The PDK used here is IHP SG13G2 with a modified .lib file: the timing, capacitance and power values were changed, while the .lef, .gds and wire RC files are unchanged. All results below are for the modified .lib, and differ from what the original PDK gives.

[config.mk]
export PLATFORM = ihp-sg13g2
export DESIGN_NAME = tap_result_collector
export DESIGN_NICKNAME = d
export VERILOG_FILES = /design/src/rtl/tap_result_pkg.sv /design/src/rtl/tap_result_fifo.sv /design/src/rtl/tap_result_collector.sv
export SDC_FILE = /design/constraint.sdc
export NUM_CORES = 1
export LEC_CHECK = 0
export BUFFER_PORTS_ARGS = -buffer_cell sg13g2_buf_2
export CORE_UTILIZATION = 45
export CTS_BUF_LIST = sg13g2_buf_8 sg13g2_buf_16
export DETAILED_ROUTE_END_ITERATION = 12
export LIB_FILES = /design/modified/sg13g2_stdcell_typ_1p20V_25C.lib
export PLACE_DENSITY_LB_ADDON = 0.15
export SLEW_MARGIN = 15
export SYNTH_ARGS = -nofsm -noshare
export SYNTH_HDL_FRONTEND = slang
export SYNTH_SLANG_ARGS = --single-unit
export TNS_END_PERCENT = 20
[constraint.sdc]
create_clock -name clk -period 1.55 [get_ports clk]
set_clock_uncertainty 0.15 [all_clocks]
set_input_delay 0.155 -clock clk [delete_from_list [all_inputs] [get_ports clk]]
set_output_delay 0.155 -clock clk [all_outputs]
set_load 0.01 [all_outputs]
[src/rtl/tap_result_pkg.sv]
// Shared types and constants for the tap result collector.
// Optional macro: TAP_RESULT_TIMESTAMP_EN adds a 32-bit capture timestamp.
package tap_result_pkg;

  localparam logic [7:0] FRAME_HDR = 8'hA5;
  localparam int         TS_W      = 32;

`ifdef TAP_RESULT_TIMESTAMP_EN
  typedef enum logic [2:0] {
    S_IDLE,
    S_HDR,
    S_BODY,
    S_TS,
    S_TRL
  } ser_state_e;
`else
  typedef enum logic [1:0] {
    S_IDLE,
    S_HDR,
    S_BODY,
    S_TRL
  } ser_state_e;
`endif

  // Bytes on the wire per result, header and trailer included.
  function automatic int frame_len(input int num_of_taps);
`ifdef TAP_RESULT_TIMESTAMP_EN
    return num_of_taps + 2 + TS_W / 8;
`else
    return num_of_taps + 2;
`endif
  endfunction

endpackage

[src/rtl/tap_result_fifo.sv]
// Synchronous FIFO, pointers carry a wrap bit for full/empty.
// Ports: clk, res (async low), wr_en/din, rd_en/dout, full, empty.
module tap_result_fifo #(
  parameter int WIDTH = 8,
  parameter int DEPTH = 4
) (
  input  logic             clk,
  input  logic             res,
  input  logic             wr_en,
  input  logic [WIDTH-1:0] din,
  input  logic             rd_en,
  output logic [WIDTH-1:0] dout,
  output logic             full,
  output logic             empty
);

  localparam int AW = $clog2(DEPTH);

  logic [WIDTH-1:0] mem [DEPTH];
  logic [AW:0]      wp;
  logic [AW:0]      rp;
  logic             do_wr;
  logic             do_rd;

  assign full  = (wp[AW] != rp[AW]) &&
                 (wp[AW-1:0] == rp[AW-1:0]);
  assign empty = (wp == rp);
  assign do_wr = wr_en && !full;
  assign do_rd = rd_en && !empty;
  assign dout  = mem[rp[AW-1:0]];

  always_ff @(posedge clk) begin
    if (do_wr) mem[wp[AW-1:0]] <= din;
  end

  always_ff @(posedge clk or negedge res) begin
    if (!res) begin
      wp <= '0;
      rp <= '0;
    end else begin
      if (do_wr) wp <= wp + 1'b1;
      if (do_rd) rp <= rp + 1'b1;
    end
  end

endmodule

[src/rtl/tap_result_collector.sv]
// Captures NLFSR tap search results, restarts the search, frames results.
// Ports: clk, res, found, co_buf -> search_res, tx_*, fifo_full, counters.
// Optional macro: TAP_RESULT_TIMESTAMP_EN (timestamp bytes after body).
module tap_result_collector
  import tap_result_pkg::*;
#(
  parameter int NUM_OF_TAPS = 16,
  parameter int DEPTH       = 4,
  parameter int CNT_W       = 16
) (
  input  logic                     clk,
  input  logic                     res,
  input  logic                     found,
  input  logic [NUM_OF_TAPS*8-1:0] co_buf,
  output logic                     search_res,
  output logic [7:0]               tx_data,
  output logic                     tx_valid,
  input  logic                     tx_ready,
  output logic                     fifo_full,
  output logic [CNT_W-1:0]         found_cnt,
  output logic [CNT_W-1:0]         drop_cnt
);

  localparam int BODY_W = NUM_OF_TAPS * 8;
`ifdef TAP_RESULT_TIMESTAMP_EN
  localparam int ENT_W  = BODY_W + TS_W;
`else
  localparam int ENT_W  = BODY_W;
`endif
  localparam int IDX_W  =
    (NUM_OF_TAPS > 1) ? $clog2(NUM_OF_TAPS) : 1;
  localparam logic [IDX_W-1:0] IDX_LAST =
    IDX_W'(NUM_OF_TAPS - 1);
  localparam logic [CNT_W-1:0] CNT_MAX = '1;

  ser_state_e        state;
  logic              found_q;
  logic              cap;
  logic              wr_en;
  logic              rd_en;
  logic              full;
  logic              empty;
  logic [ENT_W-1:0]  din;
  logic [ENT_W-1:0]  dout;
  logic [BODY_W-1:0] sh;
  logic [BODY_W-1:0] sh_nx;
  logic [IDX_W-1:0]  idx;
  logic [7:0]        cs;
  logic [7:0]        cs_nx;

  assign cap   = found && !found_q;
  assign wr_en = cap && !full;
  assign rd_en = (state == S_IDLE) && !empty;
  assign sh_nx = sh >> 8;
  assign cs_nx = cs ^ tx_data;

  assign fifo_full = full;

`ifdef TAP_RESULT_TIMESTAMP_EN
  logic [TS_W-1:0] cyc;
  logic [TS_W-1:0] tsh;
  logic [TS_W-1:0] tsh_nx;
  logic [1:0]      tidx;

  assign tsh_nx = tsh >> 8;
  assign din    = {cyc, co_buf};

  always_ff @(posedge clk or negedge res) begin
    if (!res) cyc <= '0;
    else      cyc <= cyc + 1'b1;
  end
`else
  assign din = co_buf;
`endif

  tap_result_fifo #(
    .WIDTH (ENT_W),
    .DEPTH (DEPTH)
  ) u_fifo (
    .clk   (clk),
    .res   (res),
    .wr_en (wr_en),
    .din   (din),
    .rd_en (rd_en),
    .dout  (dout),
    .full  (full),
    .empty (empty)
  );

  // Rising-edge capture; drops are still acknowledged with a restart.
  always_ff @(posedge clk or negedge res) begin
    if (!res) begin
      found_q    <= 1'b0;
      search_res <= 1'b0;
      found_cnt  <= '0;
      drop_cnt   <= '0;
    end else begin
      found_q    <= found;
      search_res <= cap;
      if (cap && !full && found_cnt != CNT_MAX)
        found_cnt <= found_cnt + 1'b1;
      if (cap && full && drop_cnt != CNT_MAX)
        drop_cnt <= drop_cnt + 1'b1;
    end
  end

  // Each state presents its byte one edge ahead; sh shifts per
  // accepted body byte so the next byte is always sh_nx[7:0].
  always_ff @(posedge clk or negedge res) begin
    if (!res) begin
      state    <= S_IDLE;
      tx_data  <= '0;
      tx_valid <= 1'b0;
      sh       <= '0;
      idx      <= '0;
      cs       <= '0;
`ifdef TAP_RESULT_TIMESTAMP_EN
      tsh      <= '0;
      tidx     <= '0;
`endif
    end else begin
      unique case (state)
        S_IDLE: begin
          if (!empty) begin
            sh       <= dout[BODY_W-1:0];
`ifdef TAP_RESULT_TIMESTAMP_EN
            tsh      <= dout[ENT_W-1 -: TS_W];
`endif
            cs       <= '0;
            tx_data  <= FRAME_HDR;
            tx_valid <= 1'b1;
            state    <= S_HDR;
          end
        end
        S_HDR: begin
          if (tx_ready) begin
            idx     <= '0;
            tx_data <= sh[7:0];
            state   <= S_BODY;
          end
        end
        S_BODY: begin
          if (tx_ready) begin
            cs <= cs_nx;
            sh <= sh_nx;
            if (idx == IDX_LAST) begin
`ifdef TAP_RESULT_TIMESTAMP_EN
              tidx    <= '0;
              tx_data <= tsh[7:0];
              state   <= S_TS;
`else
              tx_data <= cs_nx;
              state   <= S_TRL;
`endif
            end else begin
              idx     <= idx + 1'b1;
              tx_data <= sh_nx[7:0];
            end
          end
        end
`ifdef TAP_RESULT_TIMESTAMP_EN
        S_TS: begin
          if (tx_ready) begin
            cs  <= cs_nx;
            tsh <= tsh_nx;
            if (tidx == 2'd3) begin
              tx_data <= cs_nx;
              state   <= S_TRL;
            end else begin
              tidx    <= tidx + 1'b1;
              tx_data <= tsh_nx[7:0];
            end
          end
        end
`endif
        S_TRL: begin
          if (tx_ready) begin
            tx_valid <= 1'b0;
            state    <= S_IDLE;
          end
        end
        default: begin
          tx_valid <= 1'b0;
          state    <= S_IDLE;
        end
      endcase
    end
  end

endmodule

[ihp-sg13g2_excerpts/config.mk]
# Some lines of ihp-sg13g2/config.mk
# A value set with ?= is a default, which the design's own settings replace.
export DONT_USE_CELLS += \
sg13g2_lgcp_1 \
sg13g2_sighold \
sg13g2_slgcp_1 \
sg13g2_dfrbp_2
export MIN_ROUTING_LAYER    ?= Metal2
export MAX_ROUTING_LAYER    ?= Metal5
[ihp-sg13g2_excerpts/tech.lef]
# Some lines of ihp-sg13g2/lef/sg13g2_tech.lef
LAYER Metal2
  TYPE ROUTING ;
  DIRECTION VERTICAL ;
  PITCH 0.48 ;
  WIDTH 0.20 ;
END Metal2
LAYER Metal3
  TYPE ROUTING ;
  DIRECTION HORIZONTAL ;
  PITCH 0.42 ;
  WIDTH 0.20 ;
END Metal3
LAYER Metal4
  TYPE ROUTING ;
  DIRECTION VERTICAL ;
  PITCH 0.48 ;
  WIDTH 0.20 ;
END Metal4
LAYER Metal5
  TYPE ROUTING ;
  DIRECTION HORIZONTAL ;
  PITCH 0.42 ;
  WIDTH 0.20 ;
END Metal5
# Some lines of ihp-sg13g2/lef/sg13g2_stdcell.lef
SITE CoreSite
  CLASS CORE ;
  SIZE 0.48 BY 3.78 ;
END CoreSite
[ihp-sg13g2_excerpts/setRC.tcl]
# Some lines of ihp-sg13g2/setRC.tcl
# kohm/um and pF/um, for estimates until the routed wires are extracted.
set_layer_rc -layer Metal2 -resistance 2.53519E-03 -capacitance 1.69121E-04
set_layer_rc -layer Metal3 -resistance 1.54329E-03 -capacitance 1.82832E-04
set_layer_rc -layer Metal4 -resistance 6.31424E-04 -capacitance 1.66454E-04
set_layer_rc -layer Metal5 -resistance 6.84051E-04 -capacitance 8.57431E-05
set_wire_rc -signal -resistance 2.07259E-03 -capacitance 1.73072E-04
set_wire_rc -clock -resistance 2.48603E-03 -capacitance 1.44812E-04
[ihp-sg13g2_excerpts/modified/cells.lib]
/* Modified .lib (not the original IHP SG13G2 values) */
/* An excerpt, not the whole library; the values are the modified ones that the flow read. Cells:
   for some kinds of gate, the type with the most total area after synthesis of the first run. Some
   cells of the worst setup path after layout of the first run are included. Delay tables are given
   for some arcs of that path, cut to the rows and columns near its slews and loads. Of an arc's
   conditions, only those that set its delay on the path are kept. The other tables are samples, cut
   to their first index points. Other cells, attributes and tables are omitted. */
/* /design/modified/sg13g2_stdcell_typ_1p20V_25C.lib (modified) */
library (sg13g2_stdcell_typ_1p20V_25C) {
  delay_model : table_lookup;
  capacitive_load_unit (1,pf);
  leakage_power_unit : "1pW";
  time_unit : "1ns";
  voltage_unit : "1V";
  nom_voltage : 1.2;
  power_lut_template (POWER_7x7ds1) {
    variable_1 : input_transition_time;
    variable_2 : total_output_net_capacitance;
  }
  lu_table_template (TIMING_DELAY_7x7ds1) {
    variable_1 : input_net_transition;
    variable_2 : total_output_net_capacitance;
  }
  power_lut_template (passive_POWER_7x1ds1) {
    variable_1 : input_transition_time;
  }
  cell (sg13g2_a21oi_1) {
    area : 9.072;
    cell_leakage_power : 138.517;
    pin (Y) {
      direction : "output";
      function : "!((A1*A2)+B1)";
      max_capacitance : 0.3;
      timing () {
        related_pin : "A1";
        timing_sense : negative_unate;
        timing_type : combinational;
        cell_rise (TIMING_DELAY_7x7ds1) {
          index_1 ("0.0186, 0.0966, 0.174");
          index_2 ("0.001, 0.0234, 0.039");
          values ( \
            "0.022986, 0.0875645, 0.131681", \
            "0.0355974, 0.103469, 0.147793", \
            "0.0425009, 0.116841, 0.161729" \
          );
        }
      }
    }
    pin (A1) {
      direction : "input";
      capacitance : 0.00283308;
    }
    pin (A2) {
      direction : "input";
      capacitance : 0.00286652;
    }
    pin (B1) {
      direction : "input";
      capacitance : 0.00270559;
    }
  }
  cell (sg13g2_and2_1) {
    area : 9.072;
    cell_leakage_power : 104.584;
    pin (X) {
      direction : "output";
      function : "(A*B)";
      max_capacitance : 0.3;
      timing () {
        related_pin : "A";
        timing_sense : positive_unate;
        timing_type : combinational;
        cell_fall (TIMING_DELAY_7x7ds1) {
          index_1 ("0.0186, 0.0966, 0.174");
          index_2 ("0.001, 0.0234");
          values ( \
            "0.0394663, 0.0786086", \
            "0.0629563, 0.103074", \
            "0.0775971, 0.118837" \
          );
        }
      }
    }
    pin (A) {
      direction : "input";
      capacitance : 0.00221203;
    }
    pin (B) {
      direction : "input";
      capacitance : 0.00220642;
    }
  }
  cell (sg13g2_buf_1) {
    area : 7.2576;
    cell_leakage_power : 76.1187;
    pin (X) {
      direction : "output";
      function : "A";
      max_capacitance : 0.3;
      timing () {
        related_pin : "A";
        timing_sense : positive_unate;
        timing_type : combinational;
        cell_rise (TIMING_DELAY_7x7ds1) {
          index_1 ("0.0966, 0.174");
          index_2 ("0.0648, 0.108");
          values ( \
            "0.203811, 0.296468", \
            "0.220435, 0.312968" \
          );
        }
      }
      internal_power () {
        related_pin : "A";
        rise_power (POWER_7x7ds1) {
          index_1 ("0.0186, 0.0966");
          index_2 ("0.001, 0.0234, 0.039");
          values ( \
            "0.00600014, 0.00643064, 0.00641958", \
            "0.0057152, 0.00606807, 0.00614871" \
          );
        }
      }
    }
    pin (A) {
      direction : "input";
      capacitance : 0.00158437;
    }
  }
  cell (sg13g2_dfrbpq_1) {
    area : 48.9888;
    cell_leakage_power : 321.625;
    pin (Q) {
      direction : "output";
      function : "IQ";
      max_capacitance : 0.3;
      timing () {
        related_pin : "CLK";
        timing_sense : non_unate;
        timing_type : rising_edge;
        cell_rise (TIMING_DELAY_7x7ds1) {
          index_1 ("0.0186, 0.0966");
          index_2 ("0.001, 0.0234, 0.039");
          values ( \
            "0.126613, 0.17946, 0.214546", \
            "0.157045, 0.210359, 0.245539" \
          );
        }
      }
    }
    pin (CLK) {
      direction : "input";
      capacitance : 0.00227114;
      internal_power () {
        rise_power (passive_POWER_7x1ds1) {
          index_1 ("0.0186, 0.0966");
          values ( \
            "0.00883744, 0.0085284" \
          );
        }
      }
    }
    pin (D) {
      direction : "input";
      capacitance : 0.00116409;
    }
    pin (RESET_B) {
      direction : "input";
      capacitance : 0.00417106;
    }
    ff (IQ,IQN) {
      clear : "RESET_B'";
      clocked_on : "CLK";
      next_state : "D";
    }
  }
  cell (sg13g2_inv_1) {
    area : 5.4432;
    cell_leakage_power : 88.2045;
    pin (Y) {
      direction : "output";
      function : "!(A)";
      max_capacitance : 0.3;
      timing () {
        related_pin : "A";
        timing_sense : negative_unate;
        timing_type : combinational;
        cell_rise (TIMING_DELAY_7x7ds1) {
          index_1 ("0.0186, 0.0966");
          index_2 ("0.001, 0.0234");
          values ( \
            "0.0123388, 0.0509381", \
            "0.0239, 0.0764274" \
          );
        }
      }
    }
    pin (A) {
      direction : "input";
      capacitance : 0.00272408;
    }
  }
  cell (sg13g2_mux2_1) {
    area : 18.144;
    cell_leakage_power : 310.387;
    pin (X) {
      direction : "output";
      function : "(!S*A0)+(S*A1)";
      max_capacitance : 0.3;
      timing () {
        related_pin : "S";
        timing_sense : negative_unate;
        timing_type : combinational;
        when : "(A0 * !A1)";
        cell_fall (TIMING_DELAY_7x7ds1) {
          index_1 ("0.174, 0.3294");
          index_2 ("0.001, 0.0234, 0.039");
          values ( \
            "0.117892, 0.158083, 0.180286", \
            "0.136507, 0.176755, 0.198897" \
          );
        }
      }
      internal_power () {
        related_pin : "S";
        rise_power (POWER_7x7ds1) {
          index_1 ("0.0186, 0.0966, 0.174");
          index_2 ("0.001, 0.0234");
          values ( \
            "0.00626297, 0.00652559", \
            "0.00619995, 0.00644924", \
            "0.00617842, 0.00637886" \
          );
        }
      }
    }
    pin (A0) {
      direction : "input";
      capacitance : 0.00258591;
    }
    pin (A1) {
      direction : "input";
      capacitance : 0.00268269;
    }
    pin (S) {
      direction : "input";
      capacitance : 0.00469679;
    }
  }
  cell (sg13g2_nand2_1) {
    area : 7.2576;
    cell_leakage_power : 59.3093;
    pin (Y) {
      direction : "output";
      function : "!(A*B)";
      max_capacitance : 0.3;
    }
    pin (A) {
      direction : "input";
      capacitance : 0.00225103;
    }
    pin (B) {
      direction : "input";
      capacitance : 0.00232293;
    }
  }
  cell (sg13g2_nand3_1) {
    area : 9.072;
    pin (Y) {
      direction : "output";
      function : "!(A*B*C)";
      max_capacitance : 0.3;
      timing () {
        related_pin : "B";
        timing_sense : negative_unate;
        timing_type : combinational;
        cell_fall (TIMING_DELAY_7x7ds1) {
          index_1 ("0.0186, 0.0966");
          index_2 ("0.001, 0.0234");
          values ( \
            "0.0442513, 0.156574", \
            "0.0658197, 0.185144" \
          );
        }
      }
    }
    pin (A) {
      direction : "input";
      capacitance : 0.00224622;
    }
    pin (B) {
      direction : "input";
      capacitance : 0.0023474;
    }
    pin (C) {
      direction : "input";
      capacitance : 0.00232375;
    }
  }
  cell (sg13g2_nor2_1) {
    area : 7.2576;
    cell_leakage_power : 91.2159;
    pin (Y) {
      direction : "output";
      function : "!(A+B)";
      max_capacitance : 0.3;
      timing () {
        related_pin : "A";
        timing_sense : negative_unate;
        timing_type : combinational;
        cell_rise (TIMING_DELAY_7x7ds1) {
          index_1 ("0.0186, 0.0966, 0.174");
          index_2 ("0.001, 0.0234, 0.039");
          values ( \
            "0.0213934, 0.0881877, 0.133975", \
            "0.0334614, 0.10406, 0.150002", \
            "0.0400187, 0.11791, 0.164437" \
          );
        }
      }
    }
    pin (A) {
      direction : "input";
      capacitance : 0.00261498;
    }
    pin (B) {
      direction : "input";
      capacitance : 0.00251039;
    }
  }
  cell (sg13g2_o21ai_1) {
    area : 9.072;
    cell_leakage_power : 165.898;
    pin (Y) {
      direction : "output";
      function : "!((A1+A2)*B1)";
      max_capacitance : 0.3;
      timing () {
        related_pin : "A1";
        timing_sense : negative_unate;
        timing_type : combinational;
        cell_rise (TIMING_DELAY_7x7ds1) {
          index_1 ("0.0186, 0.0966, 0.174");
          index_2 ("0.001, 0.0234");
          values ( \
            "0.0360944, 0.120759", \
            "0.0514881, 0.138257", \
            "0.0614974, 0.153233" \
          );
        }
      }
    }
    pin (A1) {
      direction : "input";
      capacitance : 0.00259609;
    }
    pin (A2) {
      direction : "input";
      capacitance : 0.00257226;
    }
    pin (B1) {
      direction : "input";
      capacitance : 0.00247142;
    }
  }
  cell (sg13g2_or3_1) {
    area : 12.7008;
    cell_leakage_power : 96.3192;
    pin (X) {
      direction : "output";
      function : "(A+B+C)";
      max_capacitance : 0.3;
      timing () {
        related_pin : "A";
        timing_sense : positive_unate;
        timing_type : combinational;
        cell_rise (TIMING_DELAY_7x7ds1) {
          index_1 ("0.0186, 0.0966");
          index_2 ("0.001, 0.0234, 0.039");
          values ( \
            "0.0309871, 0.0634546, 0.0844354", \
            "0.0506122, 0.083269, 0.104231" \
          );
        }
      }
    }
    pin (A) {
      direction : "input";
      capacitance : 0.00225698;
    }
    pin (B) {
      direction : "input";
      capacitance : 0.00219904;
    }
    pin (C) {
      direction : "input";
      capacitance : 0.00209068;
    }
  }
  cell (sg13g2_tiehi) {
    area : 7.2576;
    cell_leakage_power : 80.1312;
    pin (L_HI) {
      direction : "output";
      function : "1";
    }
  }
  cell (sg13g2_xnor2_1) {
    area : 14.5152;
    cell_leakage_power : 233.72;
    pin (Y) {
      direction : "output";
      function : "!(A^B)";
      max_capacitance : 0.3;
      timing () {
        related_pin : "B";
        timing_sense : non_unate;
        timing_type : combinational;
        cell_rise (TIMING_DELAY_7x7ds1) {
          index_1 ("0.0186, 0.0966");
          index_2 ("0.001, 0.0234");
          values ( \
            "0.0263984, 0.100918", \
            "0.0422459, 0.121085" \
          );
        }
      }
    }
    pin (A) {
      direction : "input";
      capacitance : 0.00404769;
    }
    pin (B) {
      direction : "input";
      capacitance : 0.00366358;
    }
  }
}
(results with the modified .lib)
# After elaboration in Yosys (flattened, before gate mapping)
# Memory sizes are Yosys's and may differ from the RTL's.
# Cells that the tools add are included.
# word_totals
ff_bits	191
latchBits	0
ram_bits	512
mem_bits_ro	0
in_bits	132
wordCells	82
memories	1
# memory_table
memory	words	width	rd	rd_clocked_by_memory_dff	write_ports	line_no	source
u_fifo.mem	4	128	1	0	1	tap_result_fifo.sv:19	logic [WIDTH-1:0] mem [DEPTH];
# classes
add_sub_neg	5
n_mul	0
n_div	0
n_lt_le_gt_ge	0
n_eq_ne	15
shift	0
n_mux	26
bitwise_logic	1
reduce_logical	22
# ops
op	n
$mux W128	2
$pmux W128 S2	1
$mux W8	6
$add A16 B1 Y16 const B	2
$ne A16 B16 Y1 const B	2
$pmux W8 S3	1
$pmux W8 S2	1
$mux W4	3
$ne A2 B2 Y1 const B	6
$mux W2	5
$logic_and A1 B1 Y1	9
$pmux W2 S4	1
$pmux W4 S2	1
$reduce_and A4 Y1	2
$xor A8 B8 Y8	1
$add A3 B1 Y3 const B	2
$reduce_and A3 Y1	2
$reduce_bool A2 Y1	3
$reduce_and A5 Y1	1
$add A4 B1 Y4 const B	1
$eq A2 B2 Y1 const B	2
$eq A4 B4 Y1 const B	1
$mux W1	4
$eq A3 B3 Y1	1
7 further kinds	9

# Longest topological paths before layout
# Gate-level depths: netlist of the first run.
# logic_depth
ltp_word	7
depth_mapped	11

# Hierarchy
# Synthesis of the first run repeated with hierarchy kept, for this count alone.
# unflattened
hier_cells	2170
area_unflattened_um2	59490.0
# by_module_without_submodules
mod	instances	cells_per_inst	area_each_um2	seq_area_each_um2
tap_result_fifo	1	1415	42734.6	25376.2
tap_result_collector	1	755	16755.4	9062.9

# Worst setup path before layout of the first run
# Ideal clock, no wire load.
# synth_path
path_type	reg2reg
start	register found_cnt[1]
end	register found_cnt[10]
setup_time_ns	0.095
t_arrival_ns	0.840
setup_slack_ns	0.465
stages_incl_launch_ff	10
synth_period_minus_slack_ns	1.085
path_cell_list	dfrbpq_1 -> buf_4 -> and4_1 -> buf_2 -> and4_1 -> buf_2 -> and4_1 -> buf_4 -> nand4_1 -> xnor2_1
# synth_between
elab_chain_cells	2
elab_cells_between_ends	3
cone_classes	add/sub: 1; eq/ne: 1; reduce/logical: 1
# synth_rtl
element	line_no	source
from (decl)	tap_result_collector.sv:20	output logic [CNT_W-1:0] found_cnt,
from (signal assigned)	tap_result_collector.sv:101	found_cnt <= found_cnt + 1'b1;
branches (longest 2 deep; another with $add A16 B1 Y16)	--	
# Several ways; the timed one is not identified.
# A chain may end at the register's enable or synchronous reset.

# Final worst setup path of the first run
# layout_path
start	register u_fifo.wp[1]
end	memory u_fifo.mem[0][28] (netlist name)
# layout_between
elab_chain_cells	7
# layout_rtl
element	line_no	source
from (decl)	tap_result_fifo.sv:20	logic [AW:0] wp;
from (signal assigned)	tap_result_fifo.sv:41	if (do_wr) wp <= wp + 1'b1;
$eq A2 B2 Y1	tap_result_fifo.sv:26	(wp[AW-1:0] == rp[AW-1:0]);
$logic_and A1 B1 Y1	tap_result_fifo.sv:25	assign full = (wp[AW] != rp[AW]) &&
$logic_not A1 Y1	tap_result_fifo.sv:28, tap_result_collector.sv:52	
$logic_and A1 B1 Y1	tap_result_collector.sv:52	assign wr_en = cap && !full;
$logic_and A1 B1 Y1	tap_result_fifo.sv:28	assign do_wr = wr_en && !full;
$mux W1	tap_result_fifo.sv:33	if (do_wr) mem[wp[AW-1:0]] <= din;
$mux W1 (not written as such)	tap_result_fifo.sv:33	
to (decl)	tap_result_fifo.sv:19	
# Parallel ways exist; a longest one is shown, timed or not.

# Cells and area after synthesis of the first run, for the excerpt's cell types
# synth_cells_by_type
cell_type	n	area_um2
dfrbpq_1	703	34439.1
mux2_1	520	9434.9
buf_1	223	1618.4
a21oi_1	146	1324.5
o21ai_1	142	1288.2
and2_1	130	1179.4
nand2_1	148	1074.1
xnor2_1	29	420.9
nor2_1	25	181.4
nand3_1	14	127.0
inv_1	21	114.3
or3_1	1	12.7
tiehi	1	7.3
types not in the excerpt (18)	332	8209.9
all cells	2435	59432.2

# Worst setup path after layout of the first run, arc by arc
# With extracted wires. A load is pins plus wire; the timer also models wire resistance, so a delay can differ from the table's value at that load.
# layout_launch
path_type	reg2reg
launch_clock_arrival_ns	0.2305
# layout_path_arcs
cell_type	arc	edge_in_out	wire_delay_in_ns	input_transition_ns	fanout	output_load_pF	cell_delay_ns
dfrbpq_1	CLK -> Q	rise -> rise	0.0000	0.0178	5	0.0276	0.1883
xnor2_1	B -> Y	rise -> rise	0.0005	0.0953	4	0.0135	0.0860
nand3_1	B -> Y	rise -> fall	0.0001	0.0798	3	0.0112	0.1146
and2_1	A -> X	fall -> fall	0.0002	0.0959	2	0.0070	0.0735
nand3_1	C -> Y	fall -> rise	0.0001	0.0232	2	0.0095	0.0480
buf_2	A -> X	rise -> rise	0.0002	0.0471	7	0.0808	0.1425
buf_2	A -> X	rise -> rise	0.0047	0.1314	7	0.0631	0.1521
buf_1	A -> X	rise -> rise	0.0016	0.1039	7	0.0682	0.2110
mux2_1	S -> X	rise -> fall	0.0028	0.2169	1	0.0043	0.1290
# layout_capture
t_arrival_ns	1.3857
required_time_ns	1.5372
setup_slack_ns	0.1514

(results with the modified .lib)
==> results.md, run 1 <==
- Port bufs: 174
- XOR/XNOR Fraction of Synth Area: 0.879%
- Filler cells: 6664
- Final Non-Filler Cells: 3328
- Critical Path End Type: flip-flop
- Outcome: finished with violations
- Share of cells above drive strength 1: 10.8%
- Placed cell area: 63100 µm²
- CTS tree: built
- Leakage power: 5400 nW
- Post-synth top cells: 703 x dfrbpq_1, 520 x mux2_1, 223 x buf_1, 148 x nand2_1, 146 x a21oi_1
- Pre-CTS setup slack: 0.0776 ns
- Core area: 130000 µm²
- Top-level port count: 175
- Insertion delay to the later sink of the worst-skew pair: 0.23 ns
- Synth area leaders: dfrbpq_1 58%, mux2_1 16%, mux4_1 8.2%, buf_1 2.7%, a21oi_1 2.2%
- Nets: 3453
- CTS Root Cell: buf_16
- Largest family of logic cells by synthesized area: multiplexers
- Average via count per standard cell: 5.94
- Slew @ Worst Pin: 0.373 ns
- Initial antenna violation count: 0
- CP startpoint kind: flip-flop
- Clk slew on worst S/H paths: 0.02 ns
- Fin crit share: 90.2%
- First-pass GRT wire length: 160000 µm
- Top-area cell type share of the netlist area: 57.9%
- DRC viols: 0
- Worst slew margin: 85.1%
- Max-fanout violation count: 1
- Failing checks: fanout limit
- Post-synthesis mux area share: 24.1%
- RSZ-0062 raised after global routing: false
- Global route total overflow: 0
- Final wirelength: 104000 µm
- Yosys Warn Count: 1
- Seq/Total Area, Yosys: 57.9%
- DR pass1 iterations: 4
- Hold Path Class: flip-flop to flip-flop
- Total track usage: 8.45%
- Netlist cell types: 31
- Dpl cells: 3083
- Final Critical Period: 1.40 ns
- Longest Clk Path Bufs: 3
- Post-DP HPWL: 78400 µm
- Vias: 19800
- Critical path class: flip-flop to flip-flop
- R2R Setup Slk: 0.15 ns
- Initial core utilization: 45.6%
- Leading register cell type out of synthesis: dfrbpq_1
- Crit path DAT: 1.39 ns
- CTS sink count: 703
- Simple-Gate Fraction of Synth Area: 5.29%
- Hold Slack: 0.0515 ns
- Fin Setup TNS: 0 ns
- Final number of setup-violating endpoints: 0
- N_diodes: 0
- Yosys top cell by area: dfrbpq_1
- CP Data Required Time: 1.54 ns
- Setup Fix Bufs, Post-CTS: 0
- Compound-Gate Fraction of Synth Area: 5.01%
- GP Congestion: 0.470
- Post-layout util: 54.0%
- Worst-path cell with the longest stage delay: buf_1
- Area delta synth->final: 18.5%
- Fin. max-slew vios: 0
- CTS Buf Count: 105
- Mapped Cells: 2435
- Post-route cell area: 70400 µm²
- DRT iter0 DRCs: 709
- Max Fclk: 0.715 GHz
- CP Max Fanout: 7
- H-tree depth: 4
- # Max-Cap Violations: 0
- DRT antenna net count: 0
- Mean post-synth cell area: 24.4 µm²
- Most common cell in the netlist: dfrbpq_1
- Die X: 398 µm
- Chip height: 398 µm
- Tot Pwr: 64.2 mW
- Critical path cell sequence: xnor2_1, nand3_1, and2_1, nand3_1, buf_2, buf_2, buf_1, mux2_1
- Final hold vios: 0
- Area of the mapped netlist: 59400 µm²
- Synth Register Bits: 703
- Die area: 159000 µm²
- Tap cells: 0
- Pin count of the biggest net entering global routing: 17
- Vias in the first global route: 22100
- CP peak stage delay: 0.21 ns
- Avg WL per Cell: 31.1 µm
- Row count: 95
- Peak VDD IR: 0.0325 V
- Post-route setup slack: 0.151 ns
- Pwr dens: 911 nW/µm²
-- logic make-up (layout without fill, tap and decap cells) --
logic type             after synthesis  after routing
multiplexers                       648            648
other                                1            512
flip-flops                         703            703
XOR/XNOR                            36             36
AND/OR/NAND/NOR                    368            368
buffers and inverters              362            744
AO/OA/AOI/OAI                      317            317
-- worst max-delay path: cells and delay by family, from the launching register on --
family / cells / cell delay (ns)
AND/OR/NAND/NOR: 3 / 0.23
XOR/XNOR: 1 / 0.09
flip-flops: 1 / 0.19
buffers and inverters: 3 / 0.50
multiplexers: 1 / 0.13
-- final cells by class --
| class | instances | area [µm²] | area share (%) |
|---|---|---|---|
| Sequential cell | 703 | 34400 | 48.9 |
| Multi-Input combinational cell | 1369 | 21000 | 29.8 |
| Timing Repair Buffer | 609 | 6040 | 8.58 |
| Clock buffer | 113 | 5130 | 7.28 |
| Tie cell | 512 | 3720 | 5.28 |
| Inverter | 21 | 114 | 0.162 |
| Clock inverter | 1 | 5.44 | 0.00773 |
-- routing by layer --
metal / wire [µm] / up-vias / track usage, %
Metal1: - / 10500 / -
Metal2: 56100 / 9106 / 20.7
Metal3: 46100 / 202 / 13.6
Metal4: 1370 / 0 / 0.0765
Metal5: 0 / - / 0
-- sequential cells by signal (all words and copies together) (netlist names), 4 cells and up --
name,count
cs,8
drop_cnt,16
found_cnt,16
idx,4
sh,128
tx_data,8
u_fifo.mem,512
-- path summary, 6_finish.rpt --
kind,to,start,depth (start not counted)
max,u_fifo.mem[0][28]$_DFFE_PP_,u_fifo.wp[1]$_DFFE_PN0P_,8
min,sh[5]$_DFFE_PN0P_,sh[5]$_DFFE_PN0P_,2
max reg2reg,u_fifo.mem[0][28]$_DFFE_PP_,u_fifo.wp[1]$_DFFE_PN0P_,8
min reg2reg,sh[5]$_DFFE_PN0P_,sh[5]$_DFFE_PN0P_,2
max in group asynchronous,sh[84]$_DFFE_PN0P_,res,5
min in group asynchronous,sh[3]$_DFFE_PN0P_,res,2
-- power by group --
part | switching [mW] | internal [mW] | total (mW)
registers | 2.93 | 29.1 | 32.0
logic | 7.55 | 8.91 | 16.5
clock network | 4.54 | 11.1 | 15.7
-- layout by cell type (no fill, tap or decap) --
master and n:
nand3_1 14, nor2b_1 2, xor2_1 7, o21ai_1 142, nand2_1 148, a21oi_1 146
and2_1 130, nor2_1 23, or3_1 1, buf_2 237, dlygate4sd3_1 131, or2_1 1
buf_1 241, and3_2 5, mux4_1 128, buf_16 113, dfrbpq_1 703, nor4_2 1
inv_1 22, nor2_2 2, nor3_1 8, tiehi 512, mux2_1 520, a21o_1 16
a22oi_1 7, and3_1 9, nand4_1 10, xnor2_1 29, nand2b_1 8, a221oi_1 6
and4_1 6
-- repair_timing --
item | CTS | global route
endpoints found under the hold margin | 526 | 0
hold buffers | 131 | 0
endpoints found under the setup margin | 0 | 30
gates resized for setup | 0 | 2
No activity file was read; power rests on OpenSTA's default activity.
==> run 2: changes to the inputs <==
--- a/config.mk
+++ b/config.mk
@@ -6,6 +6,8 @@
 export NUM_CORES = 1
 export LEC_CHECK = 0
 export BUFFER_PORTS_ARGS = -buffer_cell sg13g2_buf_2
+export CELL_PAD_IN_SITES_DETAIL_PLACEMENT = 0
+export CELL_PAD_IN_SITES_GLOBAL_PLACEMENT = 2
 export CORE_UTILIZATION = 45
 export CTS_BUF_LIST = sg13g2_buf_8 sg13g2_buf_16
 export DETAILED_ROUTE_END_ITERATION = 12
(results with the modified .lib)
==> results.md, run 2 (synthesis results as in run 1) <==
- Pin count of the biggest net entering global routing: 17
- Leakage power: 5400 nW
- # Max-Cap Violations: 0
- Clk slew on worst S/H paths: 0.02 ns
- Filler cells: 6691
- Average via count per standard cell: 5.86
- Dpl cells: 3076
- Critical path class: flip-flop to flip-flop
- Max-fanout violation count: 1
- CP peak stage delay: 0.20 ns
- Combinational share of power: 25.7%
- Port bufs: 174
- Area delta synth->final: 18.3%
- Global route total overflow: 0
- CP startpoint kind: flip-flop
- Post-route setup slack: 0.159 ns
- Avg WL per Cell: 31.1 µm
- Total track usage: 8.44%
- H-tree depth: 4
- Final number of setup-violating endpoints: 0
- Fin crit share: 89.7%
- Die area: 159000 µm²
- Core area: 130000 µm²
- Commonest non-fill, non-tap cells in the layout: 703 x dfrbpq_1, 520 x mux2_1, 512 x tiehi, 242 x buf_1, 229 x buf_2
- Top-level port count: 175
- Post-layout util: 54.0%
- First-pass GRT wire length: 159000 µm
- Vias in the first global route: 21900
- Worst slew margin: 85.8%
- CTS Buf Count: 105
- Chip height: 398 µm
- CP Data Required Time: 1.53 ns
- Setup Fix Bufs, Post-CTS: 0
- Fin. max-slew vios: 0
- Vias: 19400
- CTS Root Cell: buf_16
- N_diodes: 0
- Post-DP HPWL: 78100 µm
- CTS tree: built
- Pwr dens: 911 nW/µm²
- GP Congestion: 0.471
- Commonest non-fill, non-tap cell in the layout: dfrbpq_1
- Fin Setup TNS: 0 ns
- Critical Path End Type: flip-flop
- Final Non-Filler Cells: 3320
- Final hold vios: 0
- Max reg flops: 512
- Longest Clk Path Bufs: 3
- CTS sink count: 703
- DRT antenna net count: 0
- Slew @ Worst Pin: 0.357 ns
- Die X: 398 µm
- Crit path max-delay family: buffers and inverters
- Initial core utilization: 45.6%
- Pre-CTS setup slack: 0.142 ns
- Sw Ratio: 23.4%
- Tot Pwr: 64.1 mW
- DR pass1 iterations: 4
- Row count: 95
- Tap cells: 0
- Critical path cell sequence: xnor2_1, nand3_1, and2_1, nand3_1, buf_2, buf_1, buf_1, mux2_1
- WP buf/inv: 3
- Failing checks: fanout limit
- RSZ-0062 raised after global routing: false
- Share of cells above drive strength 1: 10.5%
- Pint: 49.1 mW
- DRT iter0 DRCs: 781
- Clock power share: 24.4%
- Worst-path cell with the longest stage delay: dfrbpq_1
- Max Fclk: 0.719 GHz
- Seq pwr share: 50.0%
- Hold Path Class: flip-flop to flip-flop
- Final wirelength: 103000 µm
- Outcome: finished with violations
- Switch Pwr: 15.0 mW
- Nets: 3445
- DRC viols: 0
- Peak VDD IR: 0.0195 V
- CP Max Fanout: 8
- Crit path DAT: 1.37 ns
- Initial antenna violation count: 0
- Insertion delay to the later sink of the worst-skew pair: 0.23 ns
- Final Critical Period: 1.39 ns
## run 2: cell types whose count changed in the layout (fill, tap and decap cells not counted), sizes merged
cell         delta
buf             -7
dlygate4sd3     -1
## run 2: cell type report
type                            count  area [µm²]  area share (%)
Inverter                           21         114           0.163
Tie cell                          512        3720            5.28
Clock inverter                      1        5.44         0.00774
Multi-Input combinational cell   1369       21000            29.8
Sequential cell                   703       34400            49.0
Timing Repair Buffer              601        5960            8.47
Clock buffer                      113        5130            7.29
## run 2: per-stage QoR
step | area (µm²) | hold slack (ns)
5_1_grt | 70300 | 0.0596
3_3_place_gp | 63100 | 0.0464
4_1_cts | 70300 | 0.0533
3_5_place_dp | 63100 | 0.0492
2_1_floorplan | 63100 | 0.0311
6_report | 70300 | 0.0505
## run 2: timing repair
item	in CTS	in global routing
hold buffers	130	0
gates resized for setup	0	0
hold endpoints to repair	521	0
## run 2: power by group through the flow
| stage | clock (mW) | combinational, mW | sequential, mW |
|---|---|---|---|
| after floorplan | 0 | 13.3 | 30.8 |
| after global placement | 0 | 16.2 | 31.9 |
| after detailed placement | 0 | 16.4 | 32.2 |
| after CTS | 15.8 | 16.8 | 32.1 |
| after global routing | 16.4 | 18.4 | 32.7 |
| final | 15.6 | 16.4 | 32.0 |
## run 2: worst min-delay path: stages, from the launching register on
cell and delay [ns]:
dfrbpq_1 0.13, inv_1 0.03, a21oi_1 0.02
## run 2: per-layer routing
metal	vias to the layer above	GRT usage (%)	wire [µm]
Metal3	132	14.2	47600
Metal2	8861	20.1	54700
Metal4	0	0.0185	796
Metal1	10500	-	-
Metal5	-	0	0
## run 2: final timing paths
path                                           from                          end  slack [ns]  cells after the start
min reg2reg                       sh[5]$_DFFE_PN0P_            sh[5]$_DFFE_PN0P_        0.05                      2
max in group asynchronous                       res     drop_cnt[10]$_DFFE_PN0P_        0.77                      4
max                        u_fifo.rp[1]$_DFFE_PN0P_  u_fifo.mem[0][89]$_DFFE_PP_        0.16                      8
min                               sh[5]$_DFFE_PN0P_            sh[5]$_DFFE_PN0P_        0.05                      2
min in group asynchronous                       res          sh[105]$_DFFE_PN0P_        0.14                      2
max reg2reg                u_fifo.rp[1]$_DFFE_PN0P_  u_fifo.mem[0][89]$_DFFE_PP_        0.16                      8
==> run 3: changes to the inputs <==
--- a/config.mk
+++ b/config.mk
@@ -11,10 +11,12 @@
 export CORE_UTILIZATION = 45
 export CTS_BUF_LIST = sg13g2_buf_8 sg13g2_buf_16
 export DETAILED_ROUTE_END_ITERATION = 12
+export GPL_TIMING_DRIVEN = 0
 export LIB_FILES = /design/modified/sg13g2_stdcell_typ_1p20V_25C.lib
 export PLACE_DENSITY_LB_ADDON = 0.15
 export SLEW_MARGIN = 15
 export SYNTH_ARGS = -nofsm -noshare
 export SYNTH_HDL_FRONTEND = slang
+export SYNTH_HIERARCHICAL = 1
 export SYNTH_SLANG_ARGS = --single-unit
 export TNS_END_PERCENT = 20
(results with the modified .lib)
==> results.md, run 3 <==
- Total track usage: 9.02%
- Nets: 3252
- Final wirelength: 111000 µm
- Hold Path Sink: drop_cnt[3]$_DFFE_PN0P_
- Post-route cell area: 72100 µm²
- Top-area cell type share of the netlist area: 57.9%
- Hold path depth: 2
- Insertion delay to the later sink of the worst-skew pair: 0.23 ns
- Longest Clk Path Bufs: 3
- Core area: 130000 µm²
- Sw Ratio: 23.1%
- Leakage power: 5320 nW
- Worst setup path start: u_fifo/rp[0]$_DFFE_PN0P_
- Yosys top cell by area: dfrbpq_1
- Seq/Total Area, Yosys: 57.9%
- Average via count per standard cell: 5.88
- CTS sink count: 703
- First-pass GRT wire length: 164000 µm
- Synth Register Bits: 703
- Final Critical Period: 1.46 ns
- Area of the mapped netlist: 59500 µm²
- Critical Path End Type: flip-flop
- Crit path DAT: 1.45 ns
- DRT antenna net count: 0
- Netlist cell types: 35
- Peak VDD IR: 0.0188 V
- CTS Root Cell: buf_16
- Global route total overflow: 0
- Pint: 51.3 mW
- Row count: 95
- Post-DP HPWL: 83600 µm
- N_diodes: 0
- Port bufs: 46
- DRC viols: 0
- Leading register cell type out of synthesis: dfrbpq_1
- # Max-Cap Violations: 0
- Outcome: finished with violations
- Seq pwr share: 48.3%
- CTS tree: built
- Clk slew on worst S/H paths: 0.02 ns
- Yosys Warn Count: 4
- RSZ-0062 raised after global routing: false
- Final number of setup-violating endpoints: 0
- RR Startpoint: u_fifo/rp[0]$_DFFE_PN0P_
- Crit path max-delay family: buffers and inverters
- Combinational share of power: 28.2%
- Failing checks: fanout limit
- Synth area leaders: dfrbpq_1 58%, mux2_1 23%, mux4_1 8.2%, buf_8 2.1%, buf_1 1.7%
- Pin count of the biggest net entering global routing: 17
- Switch Pwr: 15.4 mW
- GP Congestion: 0.475
- Fin crit share: 94.3%
- Hold Path Class: flip-flop to flip-flop
- Chip height: 399 µm
- DR pass1 iterations: 4
- Pwr dens: 925 nW/µm²
- Clock power share: 23.5%
- Commonest non-fill, non-tap cells in the layout: 747 x mux2_1, 703 x dfrbpq_1, 512 x tiehi, 270 x buf_1, 130 x dlygate4sd3_1
- Max reg flops: 512
- Final hold vios: 0
- Die X: 399 µm
- CP startpoint kind: flip-flop
- Slew @ Worst Pin: 0.344 ns
- Max-fanout violation count: 1
- H-tree depth: 4
- Die area: 159000 µm²
- Max Fclk: 0.684 GHz
- DRT iter0 DRCs: 653
- Commonest non-fill, non-tap cell in the layout: mux2_1
- Vias in the first global route: 21000
- CP Max Fanout: 8
- Critical path cell sequence: buf_4, buf_2, buf_2, buf_4, buf_1, mux4_1, mux2_1, mux2_1
- Fin Setup TNS: 0 ns
- CP peak stage delay: 0.27 ns
- Vias: 18400
- Reg-to-Reg End: sh[77]$_DFFE_PN0P_
- Start point of the worst min-delay path: drop_cnt[3]$_DFFE_PN0P_
- Tap cells: 0
- CP Data Required Time: 1.53 ns
- WP buf/inv: 5
- Initial core utilization: 45.7%
- Most common cell in the netlist: mux2_1
- R2R Setup Slk: 0.09 ns
- Worst-path cell with the longest stage delay: buf_1
- Post-synth top cells: 747 x mux2_1, 703 x dfrbpq_1, 136 x buf_1, 128 x mux4_1, 53 x buf_8
- Avg WL per Cell: 35.4 µm
- Placed cell area: 64700 µm²
- Mapped Cells: 2170
- Critical path class: flip-flop to flip-flop
- Mean post-synth cell area: 27.4 µm²
- Worst slew margin: 86.3%
- Initial antenna violation count: 1
- Share of cells above drive strength 1: 10.8%
- Area delta synth->final: 21.2%
- Fin. max-slew vios: 0
- CTS Buf Count: 105
- Top-level port count: 175
- FF-to-FF path depth: 8
==> run 3: cell families after synthesis <==
family,count (synthesis),share of synthesized area [%]
xor+xnor,29,0.708
mux,875,31.0
other cells,1,0.0122
simple gates,167,2.53
flops,703,57.9
compound gates,85,1.38
buf+inv,310,6.49
==> run 3: power by group through the flow <==
| stage | clock network (mW) | registers, mW | logic (mW) |
|---|---|---|---|
| 2_1_floorplan | 0 | 31.2 | 13.8 |
| 3_3_place_gp | 0 | 32.1 | 17.7 |
| 3_5_place_dp | 0 | 32.4 | 18.7 |
| 4_1_cts | 15.9 | 32.3 | 19.1 |
| 5_1_grt | 16.5 | 32.9 | 20.6 |
| 6_report | 15.7 | 32.2 | 18.8 |
==> run 3: stage by stage <==
stage	instances	worst slack (ns)	hold WS, ns	utilization, %	power [mW]
finish	3127	0.0880	0.0514	55.3	66.7
global route	3127	0.00320	0.0566	55.3	70.0
CTS	3123	0.000347	0.0534	55.3	67.3
detailed placement	2879	-0.299	0.0490	49.7	51.1
global placement	2727	-0.634	0.0452	48.8	49.8
floorplan	2681	0.469	0.0311	-	44.9
==> run 3: worst max-delay path by stage <==
stage | to | cells after the start | slack, ns
floorplan | u_fifo/mem[3][100]$_DFFE_PP_ | 12 | 0.47
global placement | sh[4]$_DFFE_PN0P_ | 1 | -0.63
detailed placement | u_fifo/mem[0][103]$_DFFE_PP_ | 15 | -0.30
CTS | u_fifo/mem[2][117]$_DFFE_PP_ | 15 | 0.0003
global route | u_fifo/mem[2][46]$_DFFE_PP_ | 14 | 0.003
finish | sh[77]$_DFFE_PN0P_ | 8 | 0.09
==> run 3: final cells by class <==
cell class / count / area (µm²)
clock inverter: 1 / 5.44
inverter: 25 / 136
timing repair buffer: 332 / 3760
multi-input combinational: 1156 / 21200
fill: 6459 / 58200
clock buffer: 113 / 5130
tie: 512 / 3720
buffer: 285 / 3740
sequential: 703 / 34400
==> run 3: timing repair <==
item                                   CTS  global route
hold buffers                           130             0
setup endpoints to repair              280           256
endpoints found under the hold margin  525             0
gates resized for setup                 14            20
pin swaps                                0             1
setup buffers                            0             4
==> run 3: worst register-to-register path, stage delays in order (launching register included) <==
cell      delay, ns
dfrbpq_1       0.13
buf_4          0.08
buf_2          0.10
buf_2          0.17
buf_4          0.12
buf_1          0.27
mux4_1         0.21
mux2_1         0.08
mux2_1         0.07
==> run 3: metal layers <==
| metal | wire (µm) | global-route usage (%) |
|---|---|---|
| Metal2 | 59200 | 21.6 |
| Metal3 | 50400 | 15.0 |
| Metal4 | 1140 | 0.0975 |
| Metal5 | 25 | 0 |
